<file path="src/rtl/muldiv_sequencer.sv">
// muldiv_sequencer: iterative MULT/MULTU/DIV/DIVU engine and HI/LO owner.
// One shift-add or restoring-divide step per cycle, results land on FIX->DONE.
module muldiv_sequencer #(
  parameter int WIDTH = 32
) (
  input  logic             Clk,
  input  logic             Rst_n,
  input  logic             Start,
  input  logic [1:0]       Op,
  input  logic [WIDTH-1:0] A,
  input  logic [WIDTH-1:0] B,
  input  logic             ReadHiLo,
  output logic             Busy,
  output logic             Done,
  output logic             DivByZero,
  output logic             Stall,
  output logic [WIDTH-1:0] Hi,
  output logic [WIDTH-1:0] Lo
);

  localparam int CW = $clog2(WIDTH);

  typedef enum logic [2:0] {
    IDLE, PREP, RUN, FIX, DONE
  } state_t;

  state_t             state;
  logic [CW-1:0]      cnt;
  logic               isDiv;
  logic               isSigned;
  logic               resNeg;
  logic               dvdNeg;
  logic [WIDTH-1:0]   aReg;
  logic [WIDTH-1:0]   bReg;
  logic [WIDTH-1:0]   dsr;
  logic [2*WIDTH-1:0] prod;

  logic [WIDTH-1:0]   aMag;
  logic [WIDTH-1:0]   bMag;
  logic [WIDTH:0]     mulSum;
  logic [WIDTH:0]     trial;
  logic [WIDTH:0]     diff;
  logic [2*WIDTH-1:0] divNext;
  logic [2*WIDTH-1:0] prodNeg;
  logic [WIDTH-1:0]   fixHi;
  logic [WIDTH-1:0]   fixLo;
  logic               zeroDiv;

  assign Stall   = Busy & (ReadHiLo | Start);
  assign zeroDiv = Op[1] && (B == '0);

  always_comb begin
    aMag = aReg;
    bMag = bReg;
    if (isSigned && aReg[WIDTH-1]) aMag = -aReg;
    if (isSigned && bReg[WIDTH-1]) bMag = -bReg;
  end

  // WIDTH+1 bits keep the carry out of the partial-product add
  assign mulSum = {1'b0, prod[2*WIDTH-1:WIDTH]}
                + ({(WIDTH+1){prod[0]}} & {1'b0, dsr});

  // Trial includes the bit shifted out of rem, so large divisors compare right
  assign trial   = prod[2*WIDTH-1:WIDTH-1];
  assign diff    = trial - {1'b0, dsr};
  assign divNext = diff[WIDTH]
    ? {trial[WIDTH-1:0], prod[WIDTH-2:0], 1'b0}
    : {diff[WIDTH-1:0], prod[WIDTH-2:0], 1'b1};
  assign prodNeg = -prod;

  always_comb begin
    fixHi = prod[2*WIDTH-1:WIDTH];
    fixLo = prod[WIDTH-1:0];
    if (!isDiv) begin
      if (resNeg) {fixHi, fixLo} = prodNeg;
    end else begin
      if (resNeg) fixLo = -prod[WIDTH-1:0];
      if (dvdNeg) fixHi = -prod[2*WIDTH-1:WIDTH];
    end
  end

  always_ff @(posedge Clk or negedge Rst_n) begin
    if (!Rst_n) begin
      state     <= IDLE;
      cnt       <= '0;
      isDiv     <= 1'b0;
      isSigned  <= 1'b0;
      resNeg    <= 1'b0;
      dvdNeg    <= 1'b0;
      aReg      <= '0;
      bReg      <= '0;
      dsr       <= '0;
      prod      <= '0;
      Hi        <= '0;
      Lo        <= '0;
      Busy      <= 1'b0;
      Done      <= 1'b0;
      DivByZero <= 1'b0;
    end else begin
      Done      <= 1'b0;
      DivByZero <= 1'b0;
      unique case (state)
        IDLE, DONE: begin
          if (Start && zeroDiv) begin
            state     <= DONE;
            Done      <= 1'b1;
            DivByZero <= 1'b1;
          end else if (Start) begin
            state    <= PREP;
            Busy     <= 1'b1;
            aReg     <= A;
            bReg     <= B;
            isDiv    <= Op[1];
            isSigned <= ~Op[0];
          end else begin
            state <= IDLE;
          end
        end
        PREP: begin
          dsr    <= bMag;
          prod   <= {{WIDTH{1'b0}}, aMag};
          cnt    <= CW'(WIDTH-1);
          resNeg <= isSigned & (aReg[WIDTH-1] ^ bReg[WIDTH-1]);
          dvdNeg <= isSigned & aReg[WIDTH-1];
          state  <= RUN;
        end
        RUN: begin
          prod <= isDiv ? divNext : {mulSum, prod[WIDTH-1:1]};
          cnt  <= cnt - 1'b1;
          if (cnt == '0) state <= FIX;
        end
        FIX: begin
          Hi    <= fixHi;
          Lo    <= fixLo;
          Busy  <= 1'b0;
          Done  <= 1'b1;
          state <= DONE;
        end
        default: state <= IDLE;
      endcase
    end
  end

endmodule
</file>
<file path="config.mk">
export PLATFORM = ihp-sg13g2
export DESIGN_NAME = muldiv_sequencer
export DESIGN_NICKNAME = d
export VERILOG_FILES = /design/src/rtl/muldiv_sequencer.sv
export SDC_FILE = /design/constraint.sdc
export NUM_CORES = 1
export LEC_CHECK = 0
export ABC_AREA = 1
export BUFFER_PORTS_ARGS = -buffer_cell sg13g2_buf_2
export CAP_MARGIN = 5
export CORE_ASPECT_RATIO = 1.5
export CORE_UTILIZATION = 45
export DETAILED_ROUTE_END_ITERATION = 10
export PLACE_DENSITY_LB_ADDON = 0.25
export RECOVER_POWER = 50
export SYNTH_ARGS = -nofsm -noshare
export SYNTH_HDL_FRONTEND = slang
export SYNTH_SLANG_ARGS = --single-unit
</file>
<file path="constraint.sdc">
create_clock -name Clk -period 3.3 [get_ports Clk]
set_input_delay 0.495 -clock Clk [delete_from_list [all_inputs] [get_ports Clk]]
set_output_delay 0.495 -clock Clk [all_outputs]
set_load 0.02 [all_outputs]
</file>
**Word level (Yosys, flattened, before mapping)**

Cells that the tools add are included.

- Add/sub/neg operators: 8
- Multipliers: 0
- Div/mod/pow operators: 0
- Magnitude comparators: 0
- Equal/unequal tests: 7
- Shift operators: 0
- Muxes and demuxes: 22
- Bitwise logic cells: 8
- Reduce and logical (&&, ||, !) cells: 12

Operators by type and width:

| kind | count |
|---|---|
| $mux W32 | 8 |
| $mux W64 | 2 |
| $neg A32 Y32 | 4 |
| $pmux W64 S2 | 1 |
| $neg A64 Y64 | 1 |
| $add A32 B33 Y33 | 1 |
| $and A33 B32 Y33 | 1 |
| $sub A33 B32 Y33 | 1 |
| $logic_not A32 Y1 | 1 |
| $pmux W3 S4 | 1 |
| $pmux W5 S2 | 1 |
| $eq A3 B2 Y1 const B | 2 |
| $mux W3 | 2 |
| $ne A2 B2 Y1 const B | 3 |
| $reduce_and A3 Y1 | 2 |
| $logic_not A5 Y1 | 1 |
| $mux W1 | 5 |
| $sub A5 B1 Y5 const B | 1 |
| $logic_and A1 B1 Y1 | 4 |
| $pmux W1 S2 | 2 |
| $reduce_bool A2 Y1 | 2 |
| $and A1 B1 Y1 | 3 |
| $eq A3 B1 Y1 const B | 1 |
| $eq A3 B3 Y1 const B | 1 |
| other kinds (5) | 6 |

- Flip-flop bits (word level): 239
- Bits in latches: 0
- RAM bits: 0
- ROM bits: 0
- Input bits: 70
- Output and inout bits: 68
- Word-level logic and storage cells: 72
- Memories kept: 0

**Depth between registers and ports, before layout**

Gate-level depths: netlist of the first run.

- Word-level depth: 5
- Mapped depth: 47
- Mapped depth without buffers: 43

**Worst setup path before layout of the first run**

No wires, ideal clock.

- Path type: register -> register
- From: register prod[1]
- To: register Hi[29]
- Library setup time: 0.123 ns
- Arrival time: 3.095 ns
- Data required time: 3.177 ns
- Path slack: 0.082 ns
- Stages on the path, launching flop included: 42
- Buffers on the path: 1
- Clock period less this slack: 3.218 ns
- Cell sequence: dfrbpq_1 buf_8 inv_8 nand3_1 nand2b_2 nor2_2 nand2_2 nor2_2 nand3_1 nor2_2 nand2_2 nor2_2 nand3_1 nor2_2 nand2_2 nor2_2 nand2_2 nor3_2 [... 6 more ...] inv_2 nor3_2 nand2_2 nor2_2 nand2_2 nor2_2 nand2_2 nand2_2 inv_4 a21oi_2 o21ai_1 nor2_2 inv_2 o21ai_1 nand3_1 nand2b_1 nand3_1 o21ai_1

- Word-level cells in the longest chain between the ends: 3

Ends and longest elaborated chain:

| item | line | source |
|---|---|---|
| from (decl) | 36 | `logic [2*WIDTH-1:0] prod;` |
| from (signal assigned) | 121 | `prod <= {{WIDTH{1'b0}}, aMag};` |
| from (signal assigned) | 128 | `prod <= isDiv ? divNext : {mulSum, prod[WIDTH-1:1]};` |
| $neg A64 Y64 | 69 | `assign prodNeg = -prod;` |
| $mux W32 | 75 | `if (resNeg) {fixHi, fixLo} = prodNeg;` |
| $mux W32 | 74 | `if (!isDiv) begin` |
| to (signal assigned) | 133 | `Hi <= fixHi;` |
| to (decl) | 17 | `output logic [WIDTH-1:0] Hi,` |

No other way between the ends.
A chain may end at the register's enable or synchronous reset.

**Final worst setup path of the first run**

- From: register prod[1]
- To: register Lo[23]

- Word-level cells in the longest chain between the ends: 3
- Elaborated cells between the ends (all ways): 5
- Classes of those cells: 2 x add/sub; 3 x mux

Ends and longest elaborated chain:

| item | line | source |
|---|---|---|
| $neg A64 Y64 or $neg A32 Y32 (tied branches) | 69, 77 |  |
| $mux W32 (on tied branches) | 75, 77 |  |
| $mux W32 (*) | 74 |  |
| to (signal assigned) | 134 | `Lo <= fixLo;` |
| to (decl) | 18 | `output logic [WIDTH-1:0] Lo` |

Every way passes the cells marked *; elsewhere a longest branch is shown, timed or not.

==> impl_metrics.csv, run 1 <==
group,metric,value,unit
power,p_int,11.0,mW
floorplan,ioPinCount,138,
synth,synth_fp_nets,2164,
synth,syn_area,28100,µm²
final_layout,diodes,0,
floorplan,core,61500,µm²
critical_path,end_kind,"register",
critical_path,rrSetupSlack,-0.67,ns
final_layout,nets,3104,
cts,h-tree-depth,3,
final_layout,drive_gt1_frac,0.126,
timing,min_period,3.97,ns
synth,netlist_top_cells_count,"nand2_1, dfrbpq_1, a21oi_1, nor2_1, inv_1",
synth,synth_cell_types,33,
synth,synthMuxAreaShare,0.0252,
critical_path,max_stage_delay,0.21,ns
synth,synth_top_cell_by_area,"dfrbpq_1",
timing,rsz0062_at_grt,"yes",
critical_path,cp_common_cell,"buf_1",
synth,yosys_warnings,1,
power,clkPwrFrac,0.154,
synth,synth_xor_area_frac,0.0557,
timing,finalHoldViolCount,0,
synth,synth-main-ff-cell,"dfrbpq_1",
timing,max_slew_margin,0.788,
synth,avgSynthCellArea,13.4,µm²
power,power_frac_seq,0.371,
critical_path,arrival,4.11,ns
critical_path,r2r_cells,47,
power,p_sw_frac,0.382,
power,cellPowerDensity,472,nW/µm²
timing,max_freq,252,MHz
routing,vias,19100,
routing,route.detailed.wl_per_inst,28.2,µm
flow_run,drv_cap,0,
floorplan,die_w,239,µm
synth,synth_top_area_frac,0.416,
power,comb_power_share,0.475,
synth,post-synth-top-count-cell,"nand2_1",
routing,drc,0,
grt,grt_pass1_wl,120,mm
cts,clk_pin_slew_worst_paths,0.03,ns
cts,clockRootBuffer,"buf_16",
critical_path,startpoint_type,"register",
critical_path,critPathSlowestCell,"dfrbpq_2",
place,portBuffers,137,
synth,ys_ff_latch,239,
cts,holdBufCountCts,0,
grt,grt.overflow.total,0,
cts,tritoncts,"done",
timing,timing.hold.ws,0.288,ns
place,gp_congestion,0.524,
grt,grt_antenna_before_repair,0,
floorplan,rows,80,
timing,drv_slew,0,
critical_path,critPathTopFamily,"buffers and inverters",
power,leakage,1740,nW
synth,synth_compound_area_frac,0.164,
routing,first_pass_iters,5,
critical_path,r2r-end,"Lo[23]",
critical_path,r2r_start,"prod[1]",
timing,drv_fanout,0,
routing,drt_wl_total,85.5,mm
routing,dr.first_iter.drc_count,1661,
cts,clkSinkCount,239,
critical_path,cp.depth,47,
place,dp.final_hpwl,56.0,mm
routing,viasPerCell,6.29,
synth,synth_comb_area_leader,"simple AND/OR/NAND/NOR gates",
timing,setup_ws,-0.668,ns
status,violations,"negative setup slack",
power,switchingPower,6.78,mW
floorplan,initial_utilization,0.457,
critical_path,critPathKind,"reg2reg",
floorplan,die_area,81600,µm²
power,ir_drop,14.2,mV
final_layout,area_delta_synth_final,33.9,%
timing,worst_clock_skew,0.00958,ns
synth,ys_top_cells_by_area,"dfrbpq_1, nand2_1, a21oi_1",
synth,synth-simple-area-share,0.255,
floorplan,taps,0,
grt,grt_pass1_vias,17000,
cts,cts_buffer_depth,3,
synth,synth_seq_area_share,0.416,
hold_path,min_to,"Lo[13]",
timing,setup_viol,67,
status,status,"complete, but fails checks",
timing,final.setup.tns,-18.66,ns
timing,worstMarginPinSlew,0.532,ns
routing,ant_nets,0,
cts,cts_buffers,39,
grt,grt_usage,0.128,
timing,period_share,1.20,
hold_path,hp-start,"Lo[13]",
hold_path,hold_depth,2,
critical_path,path_buf_inv,26,
critical_path,path_max_fanout,2,
cts,clk_latency,0.27,ns
floorplan,die_h,341,µm
grt,grt_max_degree,9,
critical_path,crit_required,3.44,ns
synth,syn_inst,2094,
hold_path,hp-class,"reg2reg",
[sequential cells by signal, indices dropped and copies added (netlist names)]
name       cells
Lo            32
isDiv          1
isSigned       1
state          3
resNeg         1
aReg          32
Hi            32
dvdNeg         1
dsr           32
bReg          32
Done           1
Busy           1
DivByZero      1
cnt            5
prod          64
[per-stage QoR]
stage	instances	setup WS (ns)	instance area (µm²)	power [mW]	util
2_1_floorplan	2094	0.0815	28100	11.0	-
3_3_place_gp	2442	-0.167	30900	13.3	0.502
3_5_place_dp	2442	-0.256	30900	13.4	0.502
4_1_cts	2884	-0.176	35900	16.7	0.583
5_1_grt	3035	-0.860	37700	18.8	0.612
6_report	3035	-0.668	37700	17.8	0.612
[cells by family after synthesis]
group	after synthesis
buffers and inverters	350
xor gates and xnor gates	108
DFF	239
AOI/OAI and AO/OA	488
and+or+nand+nor	870
muxes	39
[routing by layer]
layer   routed length [µm]  track usage  vias to the layer above  share of wire
Metal5                 240            0                        -         0.0028
Metal4               15800       0.0502                       68           0.19
Metal3               28100        0.148                     1496           0.33
Metal2               41300        0.339                     8541           0.48
Metal1                   -            -                     8991              -
[worst max-delay path by stage]
| stage | startpoint | endpoint | slack [ns] |
|---|---|---|---|
| floorplan | prod[1] | Hi[29] | 0.08 |
| global placement | prod[1] | Hi[28] | -0.17 |
| detailed placement | aReg[1] | prod[31] | -0.26 |
| CTS | prod[0] | Lo[15] | -0.18 |
| global route | prod[1] | Lo[23] | -0.86 |
| finish | prod[1] | Lo[23] | -0.67 |
[what timing repair did]
action                     in CTS  in global routing
setup buffers                 400                295
setup endpoints to repair      54                 81
resized for setup              47                189
pin swaps                      19                 86
[layout make-up]
cell class	instances	area (µm²)
clock buffers	41	1860
repair buffers	1055	8300
multi-input cells	1505	14600
inverters	194	1140
fillers	3251	23900
flip-flops and latches	239	11700
clock inverters	1	5.44
[layout by cell type, fill, tap and decap left out]
cell	netlist	routed
inv_1	179	168
nand3_1	96	96
inv_8	1	1
nand2b_1	32	31
dfrbpq_2	0	12
nor2b_2	0	2
mux2_1	39	39
nand3b_1	26	26
nor4_2	0	1
buf_16	0	44
nor2_2	14	40
nor2b_1	35	33
nand2b_2	1	2
inv_2	10	20
inv_4	4	6
dfrbpq_1	239	227
a22oi_1	55	55
xnor2_1	93	93
buf_8	2	18
and2_1	2	2
and3_1	5	5
xor2_1	15	15
o21ai_1	174	174
or2_1	3	3
buf_2	15	109
nand4_1	25	25
buf_4	10	5
nor2_1	238	212
a21o_1	20	20
nor3_2	4	15
nand2_2	11	89
nor4_1	13	12
buf_1	129	920
a21oi_1	238	220
nand2_1	305	227
a21oi_2	1	19
nor3_1	60	49
[worst register-to-register path: cells and delay by family (launching register included)]
kind / cells / stage delay, ns
compound gates: 1 / 0.08
xor+xnor: 1 / 0.11
buf+inv: 26 / 1.80
flops: 1 / 0.21
simple gates: 19 / 1.65
[power by group through the flow]
stage               logic (mW)  registers (mW)  clock network (mW)
finish                    8.45            6.59                2.73
global route              9.22            6.72                2.84
CTS                       7.39            6.55                2.73
detailed placement        6.87            6.56                   0
global placement          6.75            6.54                   0
floorplan                 4.59            6.37                   0
(Power assumes the default switching activity.)
==> run 2: changes to the inputs <==
Clock period 3.3 ns to 4.2 ns, I/O delays scaled along.
==> impl_metrics.csv, run 2 (synthesized netlist as in run 1, its figures left out) <==
group,metric,value,unit
critical_path,rrSetupSlack,0.27,ns
floorplan,core,61500,µm²
floorplan,taps,0,
power,ir_drop,13.7,mV
routing,viasPerCell,6.56,
grt,grt.overflow.total,0,
critical_path,crit_required,4.33,ns
hold_path,hp-start,"Lo[11]",
timing,final.setup.tns,0,ns
final_layout,most-common-layout-cells,"nand2_1, buf_1, nor2_1, a21oi_1, dfrbpq_1",
routing,routed-wl-metal4,4.78,mm
cts,holdBufCountCts,0,
grt,grt_pass1_vias,14300,
timing,drv_fanout,0,
floorplan,rows,80,
critical_path,critPathTopFamily,"simple AND/OR/NAND/NOR gates",
place,dpl_worst_slack,0.320,ns
cts,h-tree-depth,3,
critical_path,max_stage_delay,0.23,ns
final_layout,area_delta_synth_final,10.8,%
cts,clk_pin_slew_worst_paths,0.03,ns
place,gp_congestion,0.512,
final_layout,diodes,0,
cts,clk_latency,0.26,ns
critical_path,r2r-end,"Hi[29]",
place,dp.final_hpwl,53.1,mm
hold_path,min_to,"Lo[11]",
timing,min_period,3.93,ns
floorplan,die_w,239,µm
status,status,"completed",
routing,ant_nets,0,
routing,first_pass_iters,5,
routing,drc,0,
cts,clockRootBuffer,"buf_16",
power,leakage,2030,nW
grt,grt_usage,0.105,
hold_path,hold_depth,2,
critical_path,critPathKind,"reg2reg",
hold_path,hp-class,"reg2reg",
critical_path,critPathSlowestCell,"dfrbpq_2",
floorplan,ioPinCount,138,
timing,timing.hold.ws,0.288,ns
cts,cts_buffer_depth,3,
critical_path,end_kind,"register",
cts,cts_buffers,39,
final_layout,top_register,"prod",
critical_path,r2r_cells,40,
flow_run,drv_cap,0,
floorplan,die_area,81600,µm²
grt,grt_pass1_wl,99.4,mm
timing,setup_viol,0,
critical_path,r2r_start,"prod[0]",
power,cellPowerDensity,394,nW/µm²
place,portBuffers,137,
timing,drv_slew,0,
routing,route.detailed.wl_per_inst,28.4,µm
cts,tritoncts,"done",
timing,finalHoldViolCount,0,
grt,grt_max_degree,9,
timing,setup_ws,0.269,ns
final_layout,layout_commonest_cell,"nand2_1",
timing,max_freq,254,MHz
critical_path,cp_common_cell,"nor2_2",
floorplan,initial_utilization,0.457,
floorplan,die_h,341,µm
routing,wl_metal2,36.3,mm
critical_path,arrival,4.06,ns
timing,worst_clock_skew,0.00669,ns
timing,max_slew_margin,0.802,
critical_path,path_max_fanout,8,
cts,clkSinkCount,239,
final_layout,largest_reg_flops,64,
critical_path,path_buf_inv,5,
grt,grt_antenna_before_repair,0,
critical_path,startpoint_type,"register",
routing,dr.first_iter.drc_count,1125,
timing,period_share,0.936,
routing,vias,15100,
routing,drt_wl_total,65.3,mm
routing,wl_metal3,24.2,mm
final_layout,nets,2368,
timing,worstMarginPinSlew,0.497,ns
final_layout,drive_gt1_frac,0.0692,
## run 2: report_power, final
part | internal, mW | total (mW) | switching (mW)
Combinational | 1.82 | 4.98 | 3.15
Clock | 1.42 | 2.13 | 0.706
Sequential | 4.52 | 5.17 | 0.651
Total | 7.77 | 12.3 | 4.51
## run 2: worst max path at each step
stage	start	endpoint	slack, ns	cells after the start
after global routing	prod[0]	Hi[29]	-0.03	40
after floorplan	prod[1]	Hi[29]	0.98	41
after detailed placement	prod[0]	Hi[31]	0.32	38
after global placement	prod[0]	Hi[31]	0.41	38
final	prod[0]	Hi[29]	0.27	40
after CTS	prod[0]	Hi[31]	0.30	38
## run 2: routing by layer
metal	global-route usage	up-vias	share of wire
Metal3	0.134	538	0.37
Metal2	0.297	7013	0.56
Metal4	0.00630	2	0.073
Metal5	0	-	0.000092
Metal1	-	7524	-
## run 2: worst min-delay path, stage by stage (launching register included)
cell	delay, ns
dfrbpq_1	0.17
nand2_1	0.04
o21ai_1	0.04
## run 2: cell type report
class | instances | area (µm²)
Clock buffer | 41 | 1860
Fill cell | 3720 | 30400
Timing Repair Buffer | 319 | 2440
Inverter | 194 | 1110
Sequential cell | 239 | 11700
Clock inverter | 1 | 5.44
Multi-Input combinational cell | 1505 | 14100
## run 2: metrics by stage
stage                     utilization  instances  instance area, µm²  power [mW]
final                           0.507       2299               31200        12.3
after global routing            0.507       2299               31200        13.1
after global placement          0.477       2245               29300        10.1
after detailed placement        0.477       2245               29300        10.2
after CTS                       0.507       2287               31200        12.3
after floorplan                     -       2094               28100        8.61
## run 2: repair_timing
item                                    in CTS  in global routing
endpoints found under the setup margin       0                 29
resized for setup                            0                  5
setup buffers                                0                 12
==> run 3: changes to the inputs <==
==> constraint.sdc (replaced) <==
create_clock -name Clk -period 4.2 [get_ports Clk]
set_input_delay 0 -clock Clk [delete_from_list [all_inputs] [get_ports Clk]]
set_output_delay 0 -clock Clk [all_outputs]
set_load 0.02 [all_outputs]
==> impl_metrics.csv, run 3 (synthesized netlist as in run 1, its figures left out) <==
group,metric,value,unit
routing,drc,0,
power,cellPowerDensity,382,nW/µm²
floorplan,initial_utilization,0.457,
critical_path,arrival,4.01,ns
floorplan,taps,0,
final_layout,multi_input_area,14100,µm²
grt,grt_antenna_before_repair,0,
cts,tritoncts,"done",
floorplan,rows,80,
critical_path,end_kind,"register",
grt,grt_usage,0.108,
power,p_total,12.3,mW
status,status,"completed",
timing,min_period,3.88,ns
hold_path,hp-class,"in2out",
timing,drv_fanout,0,
grt,grt.overflow.total,0,
critical_path,max_stage_delay,0.25,ns
critical_path,path_buf_inv,5,
critical_path,critPathTopFamily,"simple AND/OR/NAND/NOR gates",
routing,vias,15500,
timing,final.setup.tns,0,ns
final_layout,area_delta_synth_final,14.6,%
floorplan,die_area,81600,µm²
critical_path,r2r_cells,40,
timing,drv_slew,0,
routing,wl_metal3,23.9,mm
timing,period_share,0.925,
critical_path,cp.depth,40,
cts,clkSinkCount,239,
critical_path,startpoint_type,"register",
floorplan,die_w,239,µm
routing,top_layer,"Metal5",
critical_path,rrSetupSlack,0.32,ns
routing,route.detailed.wl_per_inst,28.3,µm
power,leakage,2010,nW
timing,setup_viol,0,
cts,clk_pin_slew_worst_paths,0.02,ns
routing,drt_wl_total,66.7,mm
floorplan,ioPinCount,138,
routing,ant_nets,0,
cts,cts_buffer_depth,3,
routing,routed-wl-metal4,5.83,mm
final_layout,post-route-util,0.524,
place,dpl_worst_slack,0.324,ns
floorplan,core,61500,µm²
critical_path,r2r_start,"prod[1]",
place,dp.final_hpwl,53.1,mm
place,gp_congestion,0.514,
critical_path,path_max_fanout,5,
cts,clockRootBuffer,"buf_16",
grt,grt_max_degree,9,
critical_path,crit_required,4.33,ns
routing,dr.first_iter.drc_count,1279,
critical_path,cp-startpoint,"prod[1]",
timing,worstMarginPinSlew,0.469,ns
cts,clk_latency,0.26,ns
final_layout,layout_commonest_cell,"nand2_1",
timing,setup_ws,0.316,ns
final_layout,nets,2426,
final_layout,largest_reg_flops,64,
critical_path,critPathKind,"reg2reg",
cts,cts_buffers,39,
final_layout,diodes,0,
critical_path,r2r-end,"Hi[29]",
timing,max_freq,257,MHz
timing,max_slew_margin,0.813,
final_layout,num-fill-cells,3585,
final_layout,top_register,"prod",
grt,grt_pass1_wl,102,mm
floorplan,die_h,341,µm
critical_path,cp_common_cell,"nor2_2",
place,portBuffers,137,
final_layout,drive_gt1_frac,0.0692,
cts,h-tree-depth,3,
routing,viasPerCell,6.56,
power,ir_drop,11.2,mV
critical_path,crit_end,"Hi[29]",
timing,worst_clock_skew,0.00678,ns
timing,finalHoldViolCount,0,
routing,first_pass_iters,5,
final_layout,most-common-layout-cells,"nand2_1, dfrbpq_1, nor2_1, a21oi_1, buf_1",
grt,grt_pass1_vias,14700,
flow_run,drv_cap,0,
routing,wl_metal2,36.8,mm
critical_path,critPathSlowestCell,"dfrbpq_1",
final_layout,regArea,11700,µm²
run 3: cell types whose count changed in the layout (fill, tap and decap cells not counted), sizes merged:
| cell | previous run | this run |
|---|---|---|
| buf | 360 | 350 |
| dlygate4sd3 | 0 | 68 |
run 3: metal layers:
| layer | vias to the layer above | GRT usage |
|---|---|---|
| Metal5 | - | 0 |
| Metal4 | 13 | 0.00807 |
| Metal3 | 684 | 0.133 |
| Metal2 | 7154 | 0.312 |
| Metal1 | 7621 | - |
run 3: repair_timing:
action,CTS,global route
setup buffers,0,5
endpoints found under the hold margin,72,0
gates resized for setup,0,8
endpoints found under the setup margin,0,33
hold buffers,68,0
run 3: through the flow:
| step | hold WS [ns] | std cells | area [µm²] |
|---|---|---|---|
| after floorplan | 0.0818 | 2094 | 28100 |
| after CTS | 0.219 | 2352 | 32300 |
| after global routing | 0.242 | 2357 | 32200 |
| after global placement | 0.158 | 2242 | 29300 |
| after detailed placement | 0.162 | 2242 | 29300 |
| final | 0.248 | 2357 | 32200 |
run 3: worst register-to-register path: cells and delay by family, from the launching register on:
| kind | cells | stage delay [ns] |
|---|---|---|
| flip-flops | 1 | 0.25 |
| buffers and inverters | 5 | 0.21 |
| AO/OA/AOI/OAI | 4 | 0.42 |
| AND/OR/NAND/NOR | 31 | 2.86 |
run 3: where the power goes:
| group | total [mW] | internal [mW] | switching [mW] |
|---|---|---|---|
| sequential | 5.18 | 4.52 | 0.654 |
| clock | 2.13 | 1.42 | 0.706 |
| combinational | 5.03 | 1.87 | 3.15 |
| total | 12.3 | 7.81 | 4.51 |
run 3: cell type report:
class                           count  share of cell area
Clock buffer                       41              0.0577
Clock inverter                      1            0.000169
Inverter                          194              0.0344
Multi-Input combinational cell   1505               0.436
Sequential cell                   239               0.363
Timing Repair Buffer              377               0.108
run 3: worst min path at each step:
stage          cells past startpoint  startpoint       end
4_1_cts                            3       Op[0]  isSigned
3_3_place_gp                       2       Op[0]  isSigned
3_5_place_dp                       2       Op[0]  isSigned
2_1_floorplan                      1       Op[0]  isSigned
5_1_grt                            3       Op[0]  isSigned
6_report                           4    ReadHiLo     Stall
